`src/rtl/alu_share_arbiter.sv`:
```
// Round-robin front end that lets two requesters share one combinational ALU.
// Operands are registered before execution, and each port has a one-entry response buffer.
module alu_share_arbiter #(
    parameter int Width = 32
) (
    input  logic             clk,
    input  logic             rst_n,
    input  logic             req0_valid,
    output logic             req0_ready,
    input  logic [Width-1:0] req0_a,
    input  logic [Width-1:0] req0_b,
    input  logic [2:0]       req0_ctrl,
    input  logic             req1_valid,
    output logic             req1_ready,
    input  logic [Width-1:0] req1_a,
    input  logic [Width-1:0] req1_b,
    input  logic [2:0]       req1_ctrl,
    output logic             rsp0_valid,
    input  logic             rsp0_ready,
    output logic [Width-1:0] rsp0_result,
    output logic [3:0]       rsp0_flags,
    output logic             rsp1_valid,
    input  logic             rsp1_ready,
    output logic [Width-1:0] rsp1_result,
    output logic [3:0]       rsp1_flags,
    output logic [Width-1:0] alu_a,
    output logic [Width-1:0] alu_b,
    output logic [2:0]       alu_ctrl,
    input  logic [Width-1:0] alu_result,
    input  logic [3:0]       alu_flags,
    output logic             busy
);

    typedef enum logic {IDLE = 1'b0, EXEC = 1'b1} state_t;

    state_t state;
    logic   last_grant;
    logic   owner;
    logic   elig0;
    logic   elig1;
    logic   grant0;
    logic   grant1;

    // A port with a full response buffer cannot be granted, even if it drains this cycle.
    always_comb begin
        elig0      = req0_valid & ~rsp0_valid;
        elig1      = req1_valid & ~rsp1_valid;
        grant0     = elig0 & (~elig1 | last_grant);
        grant1     = elig1 & (~elig0 | ~last_grant);
        req0_ready = (state == IDLE) & grant0;
        req1_ready = (state == IDLE) & grant1;
    end

    always_ff @(posedge clk or negedge rst_n) begin
        if (!rst_n) begin
            state       <= IDLE;
            busy        <= 1'b0;
            last_grant  <= 1'b1;
            owner       <= 1'b0;
            alu_a       <= '0;
            alu_b       <= '0;
            alu_ctrl    <= 3'b000;
            rsp0_valid  <= 1'b0;
            rsp0_result <= '0;
            rsp0_flags  <= 4'b0000;
            rsp1_valid  <= 1'b0;
            rsp1_result <= '0;
            rsp1_flags  <= 4'b0000;
        end else begin
            if (rsp0_valid && rsp0_ready) rsp0_valid <= 1'b0;
            if (rsp1_valid && rsp1_ready) rsp1_valid <= 1'b0;

            case (state)
                IDLE: begin
                    if (grant0 || grant1) begin
                        alu_a      <= grant1 ? req1_a    : req0_a;
                        alu_b      <= grant1 ? req1_b    : req0_b;
                        alu_ctrl   <= grant1 ? req1_ctrl : req0_ctrl;
                        owner      <= grant1;
                        last_grant <= grant1;
                        state      <= EXEC;
                        busy       <= 1'b1;
                    end
                end
                EXEC: begin
                    // Owner's buffer was empty at accept, so no drain can collide here.
                    state <= IDLE;
                    busy  <= 1'b0;
                    if (owner) begin
                        rsp1_valid  <= 1'b1;
                        rsp1_result <= alu_result;
                        rsp1_flags  <= alu_flags;
                    end else begin
                        rsp0_valid  <= 1'b1;
                        rsp0_result <= alu_result;
                        rsp0_flags  <= alu_flags;
                    end
                end
                default: state <= IDLE;
            endcase
        end
    end

endmodule

```
`config.mk`:
```
export PLATFORM = ihp-sg13g2
export DESIGN_NAME = alu_share_arbiter
export DESIGN_NICKNAME = d
export VERILOG_FILES = /design/src/rtl/alu_share_arbiter.sv
export SDC_FILE = /design/constraint.sdc
export NUM_CORES = 1
export LEC_CHECK = 0
export BUFFER_PORTS_ARGS = -buffer_cell sg13g2_buf_1
export CAP_MARGIN = 20
export CORE_MARGIN = 20
export CORE_UTILIZATION = 25
export DETAILED_ROUTE_END_ITERATION = 10
export GPL_TIMING_DRIVEN = 0
export SYNTH_ARGS = -nofsm -noshare
export SYNTH_HDL_FRONTEND = slang
export SYNTH_SLANG_ARGS = --single-unit
```
`constraint.sdc`:
```
create_clock -name clk -period 0.98 [get_ports clk]
set_clock_uncertainty 0.1 [all_clocks]
set_input_delay 0 -clock clk [delete_from_list [all_inputs] [get_ports clk]]
set_output_delay 0 -clock clk [all_outputs]
set_load 0.01 [all_outputs]
```
Yosys cells after proc, flatten, opt, wreduce, memory -nomap -nowiden
Cells that the tools add are included.

word-level totals
  flip-flop bits (word level) = 145
  input bits = 176
  output and inout bits = 144
  word-level logic and storage cells = 48

operators by class
  equal/unequal tests = 1
  muxes and demuxes = 13
  bitwise operators = 15
  reduce and logical (&&, ||, !) cells = 6

operator list
  cell                  number
  $mux W32              2
  $mux W1               8
  $not A1 Y1            7
  $and A1 B1 Y1         6
  $reduce_and A2 Y1     3
  $pmux W1 S2           2
  $mux W3               1
  $logic_and A1 B1 Y1   2
  $ne A2 B1 Y1 const B  1
  $or A1 B1 Y1          2
  $logic_or A1 B1 Y1    1

Depth between registers and ports, before layout
Gate-level depths: netlist of the first run.

  depth after elaboration = 8
  depth in mapped cells = 8
  gate-level depth less buffers = 4

Least setup slack after synthesis of the first run
No wires, ideal clock.

  kind = register to register
  start point = register rsp0_valid
  end point = register alu_a[11]
  library setup time = 119 ps
  arrival time = 834 ps
  required time = 761 ps
  setup slack = -72 ps
  stages on the path, launching flop included = 9
  path buffers = 4
  period minus slack after synthesis = 1052 ps
  cell sequence = dfrbpq_1 -> nor2b_2 -> buf_8 -> nor2b_2 -> buf_8 -> buf_16 -> buf_8 -> o21ai_1 -> a21o_1

between the ends
  cells in the longest elaborated chain, start to end = 7
  elaborated cells on any way between the ends = 9
  classes of those cells = 1 x mux; 6 x bitwise; 2 x reduce/logical

RTL lines
  element                             RTL line  source
  start, declared                     18        output logic rsp0_valid,
  start signal, assigned              63        rsp0_valid <= 1'b0;
  start signal, assigned              70        if (rsp0_valid && rsp0_ready) rsp0_valid <= 1'b0;
  start signal, assigned              94        rsp0_valid <= 1'b1;
  $not A1 Y1 (*)                      46        elig0 = req0_valid & ~rsp0_valid;
  $and A1 B1 Y1 (*)                   46
  $not A1 Y1                          49        grant1 = elig1 & (~elig0 | ~last_grant);
  $or A1 B1 Y1                        49
  $and A1 B1 Y1                       49
  $logic_or A1 B1 Y1                  75        if (grant0 || grant1) begin
  $reduce_and A2 Y1 (no source line)  -
  end signal, assigned                76        alu_a <= grant1 ? req1_a : req0_a;
  end, declared                       26        output logic [Width-1:0] alu_a,

Every way passes the cells marked *; elsewhere a longest branch is shown, timed or not.
A chain may end at the register's enable or synchronous reset.

Worst setup path after layout of the first run
  start point = register rsp1_valid
  end point = output port req0_ready

between the ends
  cells in the longest elaborated chain, start to end = 6

RTL lines
  element                 RTL line  source
  start, declared         22        output logic rsp1_valid,
  start signal, assigned  66        rsp1_valid <= 1'b0;
  start signal, assigned  71        if (rsp1_valid && rsp1_ready) rsp1_valid <= 1'b0;
  start signal, assigned  90        rsp1_valid <= 1'b1;
  $not A1 Y1              47        elig1 = req1_valid & ~rsp1_valid;
  $and A1 B1 Y1           47
  $not A1 Y1              48        grant0 = elig0 & (~elig1 | last_grant);
  $or A1 B1 Y1            48
  $and A1 B1 Y1           48
  $and A1 B1 Y1           50        req0_ready = (state == IDLE) & grant0;
  end, declared           9         output logic req0_ready,

No other way between the ends.

==> results.py, run 1 <==
metrics = {
    "run_status": {
        "outcome": "complete, but fails checks",
        "violations": "max-fanout violations, negative setup slack",
    },
    "synthesis": {
        "yosys.cell_count.top_type": "dfrbpq_1",
        "synthCells": 567,
        "synth_cell_type_count": 20,
        "ys_warn_count": 1,
        "synth_top_area_cell": "dfrbpq_1",
        "synthTopCellsByCount": "dfrbpq_1 (145), mux2_1 (72), a21o_1 (70), o21ai_1 (70)",
        "synth_xor_area_share_pct": 0,
        "syn_nets": 743,
        "synth_comb_area_leader": "compound AO/OA/AOI/OAI gates",
        "ys_seq_area_share_pct": 58.49,
        "synth_compound_area_share_pct": 12.55,
        "synth_area_mm2": 0.01215,
        "synth_ff_type": "dfrbpq_1",
        "synth_mux_area_share_pct": 10.76,
        "synth_area_leaders": "dfrbpq_1 (58%), mux2_1 (11%), a21o_1 (7.3%), nand4_1 (6.0%), o21ai_1 (5.2%)",
        "syn_area_per_cell_um2": 21.42,
        "ys_seq_elements": 145,
        "synth-simple-area-share_pct": 11.76,
        "yosysTopAreaCellShare_pct": 58.49,
    },
    "detailed_routing": {
        "drt-initial-drc-count": 584,
        "drt-vias-per-instance": 6.270,
        "drt_wl_total_um": 47570,
        "drc": 0,
        "wire_per_inst_um": 37.84,
        "dr_total_vias": 7881,
        "ant_nets": 0,
        "dr.pass1.iters": 5,
    },
    "grt": {
        "grt_usage_pct": 8.980,
        "antenna_found_initial": 0,
        "grt-ovfl-total": 0,
        "grt_max_degree": 17,
        "grt_pass1_vias": 7840,
        "grt_first_pass_wirelength_um": 66900,
    },
    "clock_network": {
        "clockBufferDepth": 3,
        "clkSinkCount": 145,
        "cts-htree-levels": 5,
        "clk_transition_reported_paths_ns": 0.03,
        "cts_tree": "done",
        "clock_latency_ns": 0.37,
        "cts-root-buf": "buf_8",
        "numCtsBuffers": 49,
    },
    "timing": {
        "setup_violations": 74,
        "rsz0062_at_grt": "yes",
        "min_period_ns": 1.363,
        "worst_pin_slew_ns": 0.2713,
        "hold_viol": 0,
        "fin_crit_sh_pct": 139.1,
        "relSlewSlack_pct": 89.18,
        "drv_slew": 0,
        "drv_fanout": 1,
        "worst_slack_ns": -0.3831,
        "max_freq_mhz": 733.6,
    },
    "final_layout": {
        "area_delta_synth_final_pct": 81.91,
        "stdcell_count": 1257,
        "fin_area_mm2": 0.02209,
        "post-route-util_pct": 46.64,
        "layout.nets": 1420,
        "layout-drive-gt1-share_pct": 16.07,
        "n_antenna_cell": 0,
    },
    "die": {
        "die_w_um": 260.4,
        "taps": 0,
        "ios": 320,
        "start_util_pct": 25.64,
        "die_h_um": 260.4,
        "dieArea_mm2": 0.06782,
        "fp.coreArea_mm2": 0.04737,
        "rows": 57,
    },
    "place": {
        "dp_hpwl_um": 32790,
        "dpl_cell_area_mm2": 0.01512,
        "gp_congestion": 0.6126,
        "dp_cells": 970,
        "portBuffers": 319,
    },
    "pwr": {
        "p_per_area_mw_per_mm2": 1524,
        "leakage_nw": 1852,
        "vdd_drop_max_mv": 21.71,
    },
    "worst_setup_path": {
        "slowest_delay_ns": 0.19,
        "crit_type": "reg2out",
        "cp_data_arrival_time_ns": 1.26,
        "worst_setup_path_start_kind": "flip-flop",
        "crit_fanout": 3,
        "cp-end-kind": "output port",
        "path_delay_family": "buffers and inverters",
        "cp_slowest_cell": "dfrbpq_2",
        "critical_path.most_common_cell": "buf_16",
        "crit_buf_inv": 6,
        "path_cells": "nand3b_1 > buf_8 > buf_16 > buf_16 > buf_16 > buf_16 > and3_2 > buf_8",
        "cp.required_ns": 0.88,
    },
    "flow_run": {
        "drv_cap": 0,
    },
    "worst_hold_path": {
        "hold_class": "in2reg",
    },
}
==> stage by stage <==
step                      hold slack (ns)  setup slack [ns]  power (W)  setup TNS (ns)
after floorplan                  -0.02615          -0.04744    0.01797          -2.055
after global placement            0.03810            -2.916    0.02152         -429.90
after detailed placement          0.03748           -0.7504    0.02208          -87.33
after CTS                        0.003961           -0.4052    0.03218          -20.22
after global routing              0.05468           -0.4587    0.03506          -29.37
final                             0.06261           -0.3831    0.03368          -21.48
==> placed cells by master (no fill, tap or decap), types with 5 or more instances in the layout <==
| master | netlist | routed |
|---|---|---|
| dlygate4sd3_1 | 0 | 173 |
| nand4_1 | 67 | 67 |
| buf_8 | 10 | 84 |
| inv_1 | 3 | 17 |
| dfrbpq_1 | 145 | 140 |
| buf_4 | 7 | 15 |
| o21ai_1 | 70 | 70 |
| buf_1 | 17 | 376 |
| buf_16 | 1 | 56 |
| dfrbpq_2 | 0 | 5 |
| buf_2 | 28 | 34 |
| nand3_1 | 67 | 67 |
| a21o_1 | 70 | 70 |
| mux2_1 | 72 | 72 |
==> power breakdown <==
group          total, W  internal [W]  switching [W]
combinational    0.0134       0.00767        0.00576
clock           0.00716       0.00488        0.00228
sequential       0.0131        0.0121       0.000971
total            0.0337        0.0247        0.00901
==> metal layers <==
metal   wire, µm  vias up  track usage [%]
Metal4      3730        4            1.029
Metal5        10        -                0
Metal1         -     3595                -
Metal2     26130     3817            24.64
Metal3     17700      465            11.78
==> path summary, 6_finish.rpt <==
kind                            cells past startpoint  slack, ns       start       endpoint
worst max-delay path                                8      -0.38  rsp1_valid     req0_ready
worst min-delay path                                3       0.06  rsp1_ready     rsp1_valid
worst max register to register                     10      -0.37  rsp1_valid      alu_a[27]
worst min register to register                      1       0.21    alu_a[1]       alu_a[1]
max in group asynchronous                           6       0.11       rst_n  rsp1_flags[2]
min in group asynchronous                           3       0.08       rst_n      alu_a[25]
==> sequential cells by signal, summed over array words and instances, names as in the netlist <==
register     cells
alu_a           32
alu_b           32
rsp0_result     32
rsp1_result     32
rsp0_flags       4
rsp1_flags       4
alu_ctrl         3
busy             1
last_grant       1
owner            1
rsp0_valid       1
rsp1_valid       1
state            1
==> cell families (layout without fill, tap and decap cells) <==
group	after synthesis	count (layout)
buffers and inverters	67	757
multiplexers	72	72
AND/OR/NAND/NOR	143	143
AO/OA/AOI/OAI	140	140
flip-flops	145	145
==> worst min-delay path, stage by stage <==
cell and delay [ns]:
dlygate4sd3_1 0.36, buf_1 0.07, o21ai_1 0.05
==> layout make-up <==
type                       count  area [µm²]
buffer                        61        1386
sequential                   145        7112
timing repair buffer         628        7711
fill                        2525       25270
clock inverter                15       81.65
inverter                       4       29.03
clock buffer                  49        1504
multi-input combinational    355        4269
==> repair_timing <==
action                                  CTS  global route
pin swaps                                16            47
setup buffers                            34            23
endpoints found under the setup margin  159           118
hold buffers                            172             1
gates resized for setup                 206            61
endpoints found under the hold margin   141             1
Note: power is estimated with default switching activity, not from simulation.
==> run 2, diff against run 1 <==
--- a/config.mk
+++ b/config.mk
@@ -11,6 +11,7 @@
 export CORE_UTILIZATION = 25
 export DETAILED_ROUTE_END_ITERATION = 10
 export GPL_TIMING_DRIVEN = 0
+export SKIP_LAST_GASP = 1
 export SYNTH_ARGS = -nofsm -noshare
 export SYNTH_HDL_FRONTEND = slang
 export SYNTH_SLANG_ARGS = --single-unit
==> results.py, run 2 (synthesis results as in run 1) <==
metrics = {
    "die": {
        "fp.coreArea_mm2": 0.04737,
        "die_w_um": 260.4,
        "rows": 57,
        "dieArea_mm2": 0.06782,
        "taps": 0,
        "start_util_pct": 25.64,
        "ios": 320,
        "die_h_um": 260.4,
    },
    "timing": {
        "rsz0062_at_grt": "yes",
        "fin_crit_sh_pct": 139.4,
        "drv_fanout": 1,
        "min_period_ns": 1.366,
        "fin_tns_setup_ns": -20.22,
        "drv_slew": 0,
        "relSlewSlack_pct": 89.30,
        "worst_slack_ns": -0.3862,
        "setup_violations": 74,
        "hold_viol": 0,
        "max_freq_mhz": 731.9,
        "worst_pin_slew_ns": 0.2683,
    },
    "grt": {
        "grt-ovfl-total": 0,
        "grt_first_pass_wirelength_um": 66590,
        "grt_usage_pct": 8.934,
        "grt_max_degree": 17,
        "grt_pass1_vias": 7809,
        "antenna_found_initial": 0,
    },
    "final_layout": {
        "layout_commonest_cell": "buf_1",
        "area_delta_synth_final_pct": 80.83,
        "final_cell_mix": "buf_1 (373), dlygate4sd3_1 (173), dfrbpq_1 (140)",
        "post-route-util_pct": 46.37,
        "ff_latch_area_mm2": 0.007112,
        "layout-drive-gt1-share_pct": 16.04,
        "layout.nets": 1416,
        "nFillCells": 2542,
        "multi_input_area_mm2": 0.004269,
        "n_antenna_cell": 0,
    },
    "worst_setup_path": {
        "crit_fanout": 3,
        "cp_data_arrival_time_ns": 1.27,
        "cp.required_ns": 0.88,
        "crit_type": "reg2out",
        "cp-end-kind": "output port",
        "worst_setup_path_start_kind": "flip-flop",
        "timing.rr.start": "rsp1_valid",
        "startpoint": "rsp1_valid",
    },
    "pwr": {
        "p_per_area_mw_per_mm2": 1522,
        "power_w": 0.03343,
        "vdd_drop_max_mv": 20.66,
        "leakage_nw": 1855,
    },
    "clock_network": {
        "clock_latency_ns": 0.37,
        "numCtsBuffers": 49,
        "cts-htree-levels": 5,
        "cts-root-buf": "buf_8",
        "clkSinkCount": 145,
        "clockBufferDepth": 3,
        "clk_transition_reported_paths_ns": 0.03,
        "cts_tree": "done",
    },
    "run_status": {
        "violations": "max-fanout violations, negative setup slack",
        "outcome": "complete, but fails checks",
    },
    "detailed_routing": {
        "wl_metal4_um": 3730,
        "wl_metal2_um": 25810,
        "drt-vias-per-instance": 6.271,
        "wire_per_inst_um": 37.72,
        "drt_wl_total_um": 47270,
        "drc": 0,
        "metal3_length_um": 17690,
        "dr_total_vias": 7857,
        "drt-initial-drc-count": 604,
        "highest_layer": "Metal5",
        "dr.pass1.iters": 5,
        "ant_nets": 0,
    },
    "flow_run": {
        "drv_cap": 0,
    },
    "place": {
        "dp_slack_ns": -0.7504,
        "gp_congestion": 0.6126,
        "dp_hpwl_um": 32790,
        "portBuffers": 319,
    },
    "worst_hold_path": {
        "hold_class": "in2reg",
        "worstHoldStart": "rsp1_ready",
    },
}
==> run 2: cell types whose count changed in the layout (fill, tap and decap cells not counted) <==
cell	before	now
buf_8	84	77
buf_16	56	55
buf_1	376	373
buf_4	15	22
==> run 2: cell type report <==
cell class	instances	share of cell area (%)
buffer	61	6.130
clock buffer	49	6.848
clock inverter	15	0.3717
inverter	4	0.1322
multi-input combinational	355	19.44
sequential	145	32.38
timing repair buffer	624	34.70
==> run 2: worst max-delay path, cell delays in order, from the launching register on <==
cell and delay [ns]:
dfrbpq_2 0.19, nand3b_1 0.14, buf_8 0.11, buf_16 0.07, buf_16 0.07, buf_16 0.07, buf_16 0.07, and3_2 0.11
buf_8 0.08
==> run 2: worst paths after layout <==
kind / to / slack, ns / cells after the start
max: req0_ready / -0.39 / 8
min: rsp1_valid / 0.07 / 3
max reg2reg: alu_a[19] / -0.35 / 10
min reg2reg: alu_b[11] / 0.20 / 1
max in group asynchronous: rsp0_result[11] / 0.06 / 7
min in group asynchronous: alu_a[25] / 0.08 / 3
==> run 2: report_power, final <==
group	total, W	internal (W)	switching, W
Sequential	0.0131	0.0121	0.000957
Combinational	0.0132	0.00750	0.00571
Clock	0.00716	0.00488	0.00227
==> run 2: layer usage <==
metal   vias to the layer above  GRT usage, %
Metal5                        -             0
Metal4                        5        0.9213
Metal3                      448         11.75
Metal2                     3817         24.58
Metal1                     3587             -
==> run 2: per-stage QoR <==
| stage | instances | area (µm²) | hold WS (ns) |
|---|---|---|---|
| after floorplan | 567 | 12200 | -0.02615 |
| after CTS | 1235 | 21180 | 0.003961 |
| after detailed placement | 970 | 15120 | 0.03748 |
| after global placement | 886 | 14510 | 0.03810 |
| after global routing | 1253 | 21960 | 0.05468 |
| final | 1253 | 21960 | 0.07350 |
==> run 2: timing repair <==
action                     4_1_cts  5_1_grt
hold buffers                   172        1
setup buffers                   34       19
resized for setup              201       58
setup endpoints to repair      159      112
hold endpoints to repair       141        1
pin swaps                       16       39
